===== config.mk =====
export PLATFORM = asap7
export DESIGN_NAME = serial_arith
export DESIGN_NICKNAME = d
export VERILOG_FILES = /design/src/rtl/serial_arith.sv
export SDC_FILE = /design/constraint.sdc
export NUM_CORES = 1
export LEC_CHECK = 0
export ABC_AREA = 1
export BUFFER_PORTS_ARGS = -buffer_cell BUFx2_ASAP7_75t_R
export CORE_MARGIN = 1
export CORE_UTILIZATION = 35
export CORNER = BC
export DETAILED_ROUTE_END_ITERATION = 6
export PLACE_DENSITY = 0.53
export SKIP_CTS_REPAIR_TIMING = 1
export SLEW_MARGIN = 20
export SYNTH_ARGS = -nofsm -noshare
export SYNTH_HDL_FRONTEND = slang
export SYNTH_SLANG_ARGS = --single-unit

===== constraint.sdc =====
# times in ps, capacitances in fF
create_clock -name clk -period 420 [get_ports clk]
set_clock_uncertainty 15 [all_clocks]
set_input_delay 63 -clock clk [delete_from_list [all_inputs] [get_ports clk]]
set_output_delay 63 -clock clk [all_outputs]
set_load 2 [all_outputs]

===== src/rtl/serial_arith.sv =====
// Bit-serial ADD/SUB/AND/OR unit: one 1-bit slice reused across a W-bit word,
// with a carry/borrow flop linking successive bits. Start/ready in, done pulse out.
module serial_arith #(
  parameter int W  = 8,
  parameter int CW = $clog2(W)
) (
  input  logic         clk,
  input  logic         rst_n,
  input  logic         start,
  input  logic [1:0]   op,
  input  logic [W-1:0] a,
  input  logic [W-1:0] b,
  input  logic         cin,
  output logic         ready,
  output logic         busy,
  output logic         done,
  output logic [W-1:0] y,
  output logic         cout
);

  localparam logic [1:0] S_IDLE = 2'd0;
  localparam logic [1:0] S_RUN  = 2'd1;
  localparam logic [1:0] S_DONE = 2'd2;

  localparam logic [1:0] OP_ADD = 2'b00;
  localparam logic [1:0] OP_SUB = 2'b01;
  localparam logic [1:0] OP_AND = 2'b10;

  logic [1:0]    state_q, state_d;
  logic [CW-1:0] cnt_q, cnt_d;
  logic          carry_q, carry_d;
  logic [W-1:0]  a_sh_q, a_sh_d;
  logic [W-1:0]  b_sh_q, b_sh_d;
  logic [1:0]    op_q, op_d;
  logic [W-1:0]  res_q, res_d;
  logic [W-1:0]  y_q, y_d;
  logic          cout_q, cout_d;

  logic slice_bit, slice_carry;

  // The single shared 1-bit slice.
  always_comb begin
    slice_bit   = a_sh_q[0] ^ b_sh_q[0] ^ carry_q;
    slice_carry = 1'b0;
    case (op_q)
      OP_ADD: slice_carry = (a_sh_q[0] & b_sh_q[0]) | (a_sh_q[0] & carry_q)
                          | (b_sh_q[0] & carry_q);
      OP_SUB: slice_carry = (~a_sh_q[0] & b_sh_q[0]) | (~a_sh_q[0] & carry_q)
                          | (b_sh_q[0] & carry_q);
      OP_AND: slice_bit   = a_sh_q[0] & b_sh_q[0];
      default: slice_bit  = a_sh_q[0] | b_sh_q[0];
    endcase
  end

  always_comb begin
    // NOTE: every _d gets its hold value first so no path leaves it unassigned,
    // which would otherwise infer a latch.
    state_d = state_q;
    cnt_d   = cnt_q;
    carry_d = carry_q;
    a_sh_d  = a_sh_q;
    b_sh_d  = b_sh_q;
    op_d    = op_q;
    res_d   = res_q;
    y_d     = y_q;
    cout_d  = cout_q;

    case (state_q)
      S_RUN: begin
        a_sh_d  = a_sh_q >> 1;
        b_sh_d  = b_sh_q >> 1;
        res_d   = {slice_bit, res_q[W-1:1]};
        carry_d = slice_carry;
        cnt_d   = cnt_q + CW'(1);
        if (cnt_q == CW'(W - 1)) begin
          state_d = S_DONE;
          y_d     = {slice_bit, res_q[W-1:1]};
          cout_d  = slice_carry;
        end
      end
      default: begin
        // IDLE and DONE both accept a new request.
        state_d = S_IDLE;
        if (start) begin
          state_d = S_RUN;
          a_sh_d  = a;
          b_sh_d  = b;
          op_d    = op;
          carry_d = op[1] ? 1'b0 : cin;
          cnt_d   = '0;
        end
      end
    endcase
  end

  // NOTE: sequential state uses non-blocking assignments so every flop samples
  // the pre-edge values regardless of statement order.
  always_ff @(posedge clk or negedge rst_n) begin
    if (!rst_n) begin
      state_q <= S_IDLE;
      cnt_q   <= '0;
      carry_q <= 1'b0;
      a_sh_q  <= '0;
      b_sh_q  <= '0;
      op_q    <= OP_ADD;
      res_q   <= '0;
      y_q     <= '0;
      cout_q  <= 1'b0;
    end else begin
      state_q <= state_d;
      cnt_q   <= cnt_d;
      carry_q <= carry_d;
      a_sh_q  <= a_sh_d;
      b_sh_q  <= b_sh_d;
      op_q    <= op_d;
      res_q   <= res_d;
      y_q     <= y_d;
      cout_q  <= cout_d;
    end
  end

  assign ready = (state_q != S_RUN);
  assign busy  = (state_q == S_RUN);
  assign done  = (state_q == S_DONE);
  assign y     = y_q;
  assign cout  = cout_q;

endmodule


==> run summary, run 1 <==
# fillers = 401
CP max FO = 21
Post-detailed-route DRC marker count = 0
Launch point of the critical path = state_q[1]
TritonCTS clock tree = done
Placer Congestion = 0.505
Ratio of routed vias to standard cells = 5.70
Count of port buffers added during placement = 33
Total GRT Usage = 0.0521
Finish-stage setup viols = 0
Via count of the first global-routing pass = 1,700
Number of flip-flops and latches in the synthesized netlist = 40
Number of warnings printed during yosys synthesis = 1
Horizontal extent of the die = 11.0 um
Instance count of the mapped netlist = 182
Crit path time final = 306 ps
Remaining number of nets flagged by the antenna check after routing = 0
Pin count of the biggest net entering global routing = 41
Full die area = 120 um2
Crit Path Class = register to primary output
Worst reg2reg startpoint = state_q[1]
Transition at the pin with the smallest max-transition slack = 135 ps
Global-route congestion overflow total = 0
Buffer depth of the longest clock path = 2
Number of clock buffers inserted by TritonCTS = 5
Worst vdd ir = 3.19 mV
Routed vias = 1,800
Iteration-0 DRC Markers = 54
Slew HR = 0.578
Max-cap viol count = 0
Number of hold-slack violations in the final timing report = 0
Net count, final = 273
Cell row count = 32
Boundary Pins = 34
Setup Total Neg Slack = 0 ps
Detailed-placement wirelength estimate = 328 um
Clock edge transition at the registers on the reported setup and hold paths = 26 ps
Tightest hold margin = 19.2 ps
Total wire length after detailed routing = 479 um
First-pass GRT wire length = 801 um
Detailed Routing Iterations Pass 1 = 3
Area overhead of the layout relative to synthesis = 19.7%
Startpoint kind of the worst setup timing path = register
Placeable core area = 77.0 um2
Slew Limit Fails = 0
Classification of the worst-slack hold path = primary input to register
Share of the clock period used by the worst path = 0.728
Timing-limited maximum frequency = 3270 MHz
Clk Tree Root Cell = BUFx2
Sequential fraction of the synthesis area = 0.540
Power Density = 18,300 nW/um2
Result of the run = complete, no violations
Initial Util = 0.365
Endpoint arrival time on the critical path = 228 ps
Data required time at the worst endpoint = 342 ps
Wire per inst = 1.52 um
Worst slack at placement = 158 ps
Worst setup margin = 114 ps
Fraction of layout cells with a size suffix above 1 = 0.234
Synth Cell Area = 28.1 um2
Unrepaired setup endpoints after global routing = no
Kind of end point of the critical path = primary output
Worst hold path startpoint = a[7]
Clk Latency, worst-skew pair = 38 ps
Total number of H-tree levels = 2
Clock sink count = 40
Antenna diode count = 0
Total leakage power = 13.3 nW
Number of library cell types mapped by synthesis = 27
Synthesized area per cell = 0.154 um2
Most used cells in the layout excluding fill and tap cells = DFFASRHQNx1 (40), TIEHIx1 (40), BUFx2 (40)
Die span in y = 11.0 um
[metal layers]
layer | routed length, um | up-vias | global-route usage
M1 | - | 692 | -
M2 | 198 | 1007 | 0.114
M3 | 227 | 72 | 0.101
M4 | 28 | 29 | 0.0186
M5 | 26 | 0 | 0.0221
M6 | 0 | 0 | 0
M7 | 0 | - | 0
[path summary, 6_finish.rpt]
kind                       slack, ps         to  cells past startpoint
min in group asynchronous         33  b_sh_q[5]                      1
max in group asynchronous        333       y[1]                      1
min reg2reg                       27   res_q[2]                      1
min                               19  a_sh_q[7]                      2
max reg2reg                      180   cnt_q[2]                      4
max                              114      ready                      4
[cell type report]
class / instances / area, um2 / share of cell area
Tie cell: 40 / 1.75 / 0.0520
Tap cell: 64 / 1.87 / 0.0555
Clock buffer: 8 / 0.685 / 0.0204
Multi-Input combinational cell: 93 / 10.1 / 0.299
Timing Repair Buffer: 33 / 2.41 / 0.0715
Sequential cell: 40 / 15.2 / 0.451
Inverter: 38 / 1.71 / 0.0507
[Yosys cell counts (all sizes together)]
library cell	number	area [um2]
TIEHI	1	0.0437
AO22	2	0.262
AOI22	1	0.146
NOR2	18	1.81
AOI21	4	0.467
XOR2	2	0.321
BUF	10	1.12
OAI22	1	0.146
AO21	16	1.40
OAI21	7	0.816
AO221	14	2.04
AND2	4	0.408
INV	38	1.71
OA21	3	0.306
AND3	15	1.33
NAND2	5	0.496
AO32	1	0.117
DFFASRHQN	40	15.2
[worst max-delay path: stages (launching register included)]
cell	delay [ps]
DFFASRHQNx1	91
INVx2	20
NOR2x2	27
INVx2	27
BUFx2	22
[kinds of logic (layout without fill, tap and decap cells)]
logic type / count (synthesis) / count (layout) / share of synthesized area
AO/OA/AOI/OAI: 49 / 49 / 0.203
buffers and inverters: 48 / 79 / 0.101
AND/OR/NAND/NOR: 42 / 42 / 0.144
flip-flops: 40 / 40 / 0.540
XOR/XNOR: 2 / 2 / 0.0114
other: 1 / 40 / 0.00156
[through the flow]
stage	power, W	instances	cell area (um2)	utilization
4_1_cts	0.000621	316	33.6	0.437
3_5_place_dp	0.000545	308	33.0	0.428
5_1_grt	0.000641	316	33.6	0.437
3_3_place_gp	0.000544	308	33.0	0.428
2_1_floorplan	0.000516	221	29.8	-
6_report	0.000615	316	33.6	0.437
[report_power, final]
group / internal, W / switching (W) / leakage, nW / total [W]
logic: 0.000127 / 0.000145 / 8.43 / 0.000272
registers: 0.000217 / 0.0000495 / 4.43 / 0.000266
clock network: 0.0000328 / 0.0000443 / 0.457 / 0.0000771
[state kept, by name, indices dropped and copies added, names as in the netlist]
register	cells
y	8
cout	1
carry_q	1
cnt_q	3
a_sh_q	8
res_q	7
state_q	2
op_q	2
b_sh_q	8
Power figures use the tool's default switching activity.
==> run 2, diff against run 1 <==
==> constraint.sdc (replaced) <==
# times in ps, capacitances in fF
create_clock -name clk -period 310 [get_ports clk]
set_clock_uncertainty 15 [all_clocks]
set_input_delay 46.5 -clock clk [delete_from_list [all_inputs] [get_ports clk]]
set_output_delay 46.5 -clock clk [all_outputs]
set_load 2 [all_outputs]
==> run 2 against run 1 <==
Sequential share of layout area is 0.35 points lower. Critical path depth is 1 lower. Register-to-register slack worse by 55 ps. Global-route usage hardly changed. Utilization is 0.34 points higher. Combinational power is 39% higher. Sequential power is 32% higher. First-iteration DRC count is 50% lower.
==> run summary, run 2 (synthesis gave the netlist of run 1 again) <==
Result of the run = complete, no violations
Post-detailed-route DRC marker count = 0 (unchanged)
Critical path capture point = done
Worst-path cell chain = INVx1 -> NOR2x1 -> BUFx2
DRT M2 WL = 200 um (+1.0%)
Initial Util = 0.365 (unchanged)
R2R setup slack = 125 ps (-55 ps)
Crit path time final = 240 ps
Total number of H-tree levels = 2 (unchanged)
Total leakage power = 13.6 nW (+2.2%)
CP max FO = 20 (-4.8%)
Cell row count = 32 (unchanged)
Fraction of layout cells with a size suffix above 1 = 0.240 (+0.00603)
Endpoint arrival time on the critical path = 178 ps (-50 ps)
Count of port buffers added during placement = 33 (unchanged)
End of the worst register-to-register path = y[0]
Worst reg2reg startpoint = state_q[1]
Number of hold-slack violations in the final timing report = 0 (unchanged)
Utilization after layout = 0.440 (+0.00341)
Detailed Routing Iterations Pass 1 = 2 (-1)
Reg2Reg Depth = 4 (unchanged)
DR WL M4 = 22 um (-21%)
First-pass GRT wire length = 809 um (+1.0%)
CP max stage cell = INVx1
Share of the clock period used by the worst path = 0.773
Routed vias = 1,825 (+1.4%)
Detailed-placement wirelength estimate = 324 um (-1.3%)
Classification of the worst-slack hold path = primary input to register
Global-route congestion overflow total = 0 (unchanged)
Max-cap viol count = 0 (unchanged)
Horizontal extent of the die = 11.0 um (unchanged)
Crit Path Class = register to primary output
Maximum single-stage delay on the critical path = 53 ps (-38 ps)
Net count, final = 275 (+0.73%)
Unrepaired setup endpoints after global routing = no
Startpoint kind of the worst setup timing path = register
Clock edge transition at the registers on the reported setup and hold paths = 28 ps (+2 ps)
Number of clock buffers inserted by TritonCTS = 5 (unchanged)
Launch point of the critical path = state_q[0]
Antenna diode count = 0 (unchanged)
Power Density = 25,000 nW/um2 (+37%)
Kind of end point of the critical path = primary output
Sequential fraction of design power = 0.415 (-0.018)
Slew Limit Fails = 0 (unchanged)
Net switching power figure = 0.000328 W (+37%)
Total wire length after detailed routing = 482 um (+0.63%)
Via count of the first global-routing pass = 1,758 (+3.4%)
Full die area = 120 um2 (unchanged)
Die span in y = 11.0 um (unchanged)
Slew HR = 0.556 (-0.0217)
Iteration-0 DRC Markers = 27 (-50%)
Clk Tree Root Cell = BUFx2
Remaining number of nets flagged by the antenna check after routing = 0 (unchanged)
Transition at the pin with the smallest max-transition slack = 142 ps (+6.94 ps)
Clk network pwr share = 0.138 (+0.013)
Footprint of the multi-input gates = 10.1 um2 (unchanged)
Worst slack at placement = 114 ps (-43.8 ps)
Setup Total Neg Slack = 0 ps (unchanged)
# fillers = 439 (+9.5%)
Data required time at the worst endpoint = 249 ps (-94 ps)
Share of total power in combinational logic = 0.447 (+0.005)
Total GRT Usage = 0.0523 (+0.000176)
TritonCTS clock tree = done
Clk Latency, worst-skew pair = 39 ps (about the same)
Worst hold path cell count = 2 (unchanged)
Worst setup margin = 70.3 ps (-43.9 ps)
Worst vdd ir = 3.86 mV (+21%)
Internal power component = 0.000520 W (+38%)
Area overhead of the layout relative to synthesis = 20.7%
Switching share of total power = 0.387 (-0.000872)
Buffer depth of the longest clock path = 2 (unchanged)
Placer Congestion = 0.500 (-0.93%)
M3 Routed Length = 235 um (+3.5%)
Pin count of the biggest net entering global routing = 41 (unchanged)
Most used cells in the layout excluding fill and tap cells = DFFASRHQNx1 (40), TIEHIx1 (40), BUFx2 (39)
Placeable core area = 77.0 um2 (unchanged)
Timing-limited maximum frequency = 4170 MHz
Clock sink count = 40 (unchanged)
Ratio of routed vias to standard cells = 5.74 (+0.75%)
Boundary Pins = 34 (unchanged)
Sequential cell area = 15.2 um2 (unchanged)
Finish-stage setup viols = 0 (unchanged)
Wire per inst = 1.52 um (about the same)
run 2: area by class of cell:
type,instances,area share
multi-input cells,93,0.297
repair buffers,35,0.0757
tie cells,40,0.0516
well taps,64,0.0551
clock inverters,1,0.00215
inverters,38,0.0503
flip-flops and latches,40,0.447
clock buffers,7,0.0211
run 2: how the worst min path moves through the flow:
stage,slack (ps),end,startpoint
2_1_floorplan,15,a_sh_q[0],rst_n
4_1_cts,0.5,a_sh_q[7],a[7]
3_5_place_dp,27,res_q[4],res_q[5]
5_1_grt,0.04,b_sh_q[7],b[7]
6_report,2,op_q[0],op[0]
3_3_place_gp,27,res_q[4],res_q[5]
run 2: per-layer routing:
| metal | part of all wire | up-vias | GRT usage |
|---|---|---|---|
| M7 | 0 | - | 0 |
| M6 | 0 | 0 | 0 |
| M5 | 0.050 | 0 | 0.0221 |
| M4 | 0.046 | 32 | 0.0179 |
| M3 | 0.49 | 73 | 0.102 |
| M2 | 0.41 | 1024 | 0.115 |
| M1 | - | 696 | - |
run 2: worst max-delay path, delay by kind of cell, from the launching register on:
kind,cells,cell delay [ps]
flops,1,52
simple gates,1,15
buf+inv,2,72
run 2: power by group through the flow:
stage | combinational, W | clock, W | sequential (W)
3_5_place_dp | 0.000380 | 0 | 0.000359
5_1_grt | 0.000400 | 0.000124 | 0.000357
6_report | 0.000379 | 0.000117 | 0.000352
3_3_place_gp | 0.000379 | 0 | 0.000358
4_1_cts | 0.000382 | 0.000119 | 0.000353
2_1_floorplan | 0.000346 | 0 | 0.000353
run 2: per-stage QoR:
step                      cell area, um2  power, W  instances  hold slack, ps
after global placement              33.0  0.000737        309            26.7
after CTS                           33.8  0.000854        317           0.479
final                               33.9  0.000848        318            2.03
after floorplan                     29.8  0.000699        221            14.6
after detailed placement            33.0  0.000739        309            26.7
after global routing                33.9  0.000881        318          0.0417
==> run 3, diff against run 2 <==
--- a/config.mk
+++ b/config.mk
@@ -11,7 +11,7 @@
 export CORE_UTILIZATION = 35
 export CORNER = BC
 export DETAILED_ROUTE_END_ITERATION = 6
-export PLACE_DENSITY = 0.53
+export PLACE_DENSITY = 0.55
 export SKIP_CTS_REPAIR_TIMING = 1
 export SLEW_MARGIN = 20
 export SYNTH_ARGS = -nofsm -noshare
==> constraint.sdc (replaced) <==
# times in ps, capacitances in fF
create_clock -name clk -period 200 [get_ports clk]
set_clock_uncertainty 15 [all_clocks]
set_input_delay 30 -clock clk [delete_from_list [all_inputs] [get_ports clk]]
set_output_delay 30 -clock clk [all_outputs]
set_load 2 [all_outputs]
==> run 3 against run 2 <==
Clock-buffer cell count increased by 1. Flip-flop and latch count stayed put. Critical endpoint is now ready. Sequential power grew 56%. Total power up 69%. Worst setup slack worse by 66 ps.
==> run summary, run 3 (synthesis gave the netlist of run 1 again) <==
Final non-filler cell area = 37.7 um2 (+11%)
Footprint of the multi-input gates = 10.1 um2 (unchanged)
Power Density = 38,100 nW/um2 (+52%)
Boundary Pins = 34 (unchanged)
Tot Pwr = 0.00143 W (+69%)
Clock edge transition at the registers on the reported setup and hold paths = 26 ps (-2 ps)
Unrepaired setup endpoints after global routing = yes
Classification of the worst-slack hold path = primary input to async pin
Post-detailed-route DRC marker count = 0 (unchanged)
Sequential fraction of design power = 0.382 (-0.033)
Post-detailed-placement cell area = 33.2 um2 (+0.44%)
Crit path time final = 196 ps
Via count of the first global-routing pass = 1,726 (-1.8%)
Total number of H-tree levels = 2 (unchanged)
Global-route track usage on M4 = 0.0193 (+0.00133)
Endpoint arrival time on the critical path = 151 ps (-28 ps)
Dpl cells = 310 (+0.32%)
Full die area = 120 um2 (unchanged)
# fillers = 446 (+1.6%)
Antenna diode count = 0 (unchanged)
Remaining number of nets flagged by the antenna check after routing = 0 (unchanged)
Crit Path Class = register to primary output
Detailed Routing Iterations Pass 1 = 2 (unchanged)
Number of hold-slack violations in the final timing report = 0 (unchanged)
Total leakage power = 16.5 nW (+22%)
Global routing's busiest layer = M2
Pin count of the biggest net entering global routing = 41 (unchanged)
Clk Latency, worst-skew pair = 40 ps (about the same)
Switching share of total power = 0.369 (-0.0175)
Worst setup margin = 4.39 ps (-65.9 ps)
M2 Usage GRT = 0.122 (+0.00709)
First-pass GRT wire length = 816 um (+0.87%)
Clk Tree Root Cell = BUFx2
Die span in y = 11.0 um (unchanged)
Initial Util = 0.365 (unchanged)
Number of clock buffers inserted by TritonCTS = 5 (unchanged)
Net switching power figure = 0.000529 W (+62%)
Buffer depth of the longest clock path = 2 (unchanged)
Count of port buffers added during placement = 33 (unchanged)
Result of the run = complete, no violations
CP max FO = 8 (-60%)
Clock sink count = 40 (unchanged)
Slew Limit Fails = 0 (unchanged)
Share of total power in combinational logic = 0.463 (+0.016)
Non-filler cells, final = 362 (+14%)
Transition at the pin with the smallest max-transition slack = 134 ps (-7.97 ps)
Timing-limited maximum frequency = 5110 MHz
Placer Congestion = 0.510 (+1.9%)
Startpoint kind of the worst setup timing path = register
Sequential cell area = 15.2 um2 (unchanged)
Area overhead of the layout relative to synthesis = 34.1%
M3 Usage GRT = 0.0963 (-0.00535)
Iteration-0 DRC Markers = 84 (+210%)
Total GRT Usage = 0.0532 (+0.000881)
Max-cap viol count = 0 (unchanged)
Routed vias = 1,993 (+9.2%)
Worst slack at placement = 17.0 ps (-96.8 ps)
Cell row count = 32 (unchanged)
Horizontal extent of the die = 11.0 um (unchanged)
Share of the clock period used by the worst path = 0.978
Ratio of routed vias to standard cells = 5.51 (-4.1%)
Placeable core area = 77.0 um2 (unchanged)
Global-route congestion overflow total = 0 (unchanged)
Clk network pwr share = 0.155 (+0.017)
Slew HR = 0.581 (+0.0249)
Most common cell after layout, fill and taps aside = BUFx2
Finish-stage setup viols = 0 (unchanged)
Reg2Reg Depth = 5 (+1)
Internal power component = 0.000905 W (+74%)
Detailed-placement wirelength estimate = 339 um (+4.8%)
Worst vdd ir = 7.86 mV (+100%)
Data required time at the worst endpoint = 155 ps (-93 ps)
Wire per inst = 1.42 um (-6.3%)
Net count, final = 319 (+16%)
Most used cells in the layout excluding fill and tap cells = BUFx2 (74), DFFASRHQNx1 (40), TIEHIx1 (40)
TritonCTS clock tree = done
Total wire length after detailed routing = 514 um (+6.6%)
Fraction of layout cells with a size suffix above 1 = 0.356 (+0.116)
Kind of end point of the critical path = primary output
==> run 3: cell types whose count changed in the layout (fill, tap and decap cells not counted) <==
cell / change
BUFx6f: +2
BUFx12: +2
BUFx2: +35
INVx3: -1
BUFx8: -1
BUFx3: +5
INVx1: -1
INVx4: +1
BUFx4f: +2
==> run 3: final cells by class <==
class                           count  area share
Clock buffer                        8      0.0267
Timing Repair Buffer               79       0.161
Multi-Input combinational cell     93       0.267
Tie cell                           40      0.0464
Sequential cell                    40       0.402
Inverter                           38      0.0464
Tap cell                           64      0.0495
==> run 3: final timing paths <==
path | endpoint | slack [ps] | start
max | ready | 4 | state_q[1]
min | a_sh_q[7] | 7 | rst_n
max reg2reg | cnt_q[2] | 17 | state_q[1]
min reg2reg | res_q[2] | 23 | res_q[3]
max in group asynchronous | cnt_q[1] | 134 | rst_n
min in group clk | carry_q | 9 | cin
==> run 3: per-stage QoR <==
stage                      util  TNS (ps)  hold WS (ps)
after floorplan               -         0         -1.90
after global placement    0.431         0          26.8
after detailed placement  0.431         0          26.6
after CTS                 0.444     -21.6         -15.2
after global routing      0.489     -2.08          7.90
final                     0.489         0          6.64
==> run 3: per-layer routing <==
| metal | routed length [um] | part of all wire | vias up |
|---|---|---|---|
| M1 | - | - | 784 |
| M2 | 218 | 0.42 | 1096 |
| M3 | 237 | 0.46 | 81 |
| M4 | 29 | 0.056 | 32 |
| M5 | 29 | 0.056 | 0 |
| M6 | 0 | 0 | 0 |
| M7 | 0 | 0 | - |
==> run 3: power groups by stage <==
| stage | logic [W] | clock network, W | registers (W) |
|---|---|---|---|
| floorplan | 0.000536 | 0 | 0.000547 |
| global placement | 0.000596 | 0 | 0.000556 |
| detailed placement | 0.000598 | 0 | 0.000556 |
| CTS | 0.000600 | 0.000226 | 0.000547 |
| global route | 0.000700 | 0.000232 | 0.000556 |
| finish | 0.000664 | 0.000223 | 0.000548 |
==> run 3: worst max-delay path, stage by stage, from the launching register on <==
cell and delay [ps]:
DFFASRHQNx1 51, INVx2 11, NOR2x2 14, INVx4 15, BUFx3 17
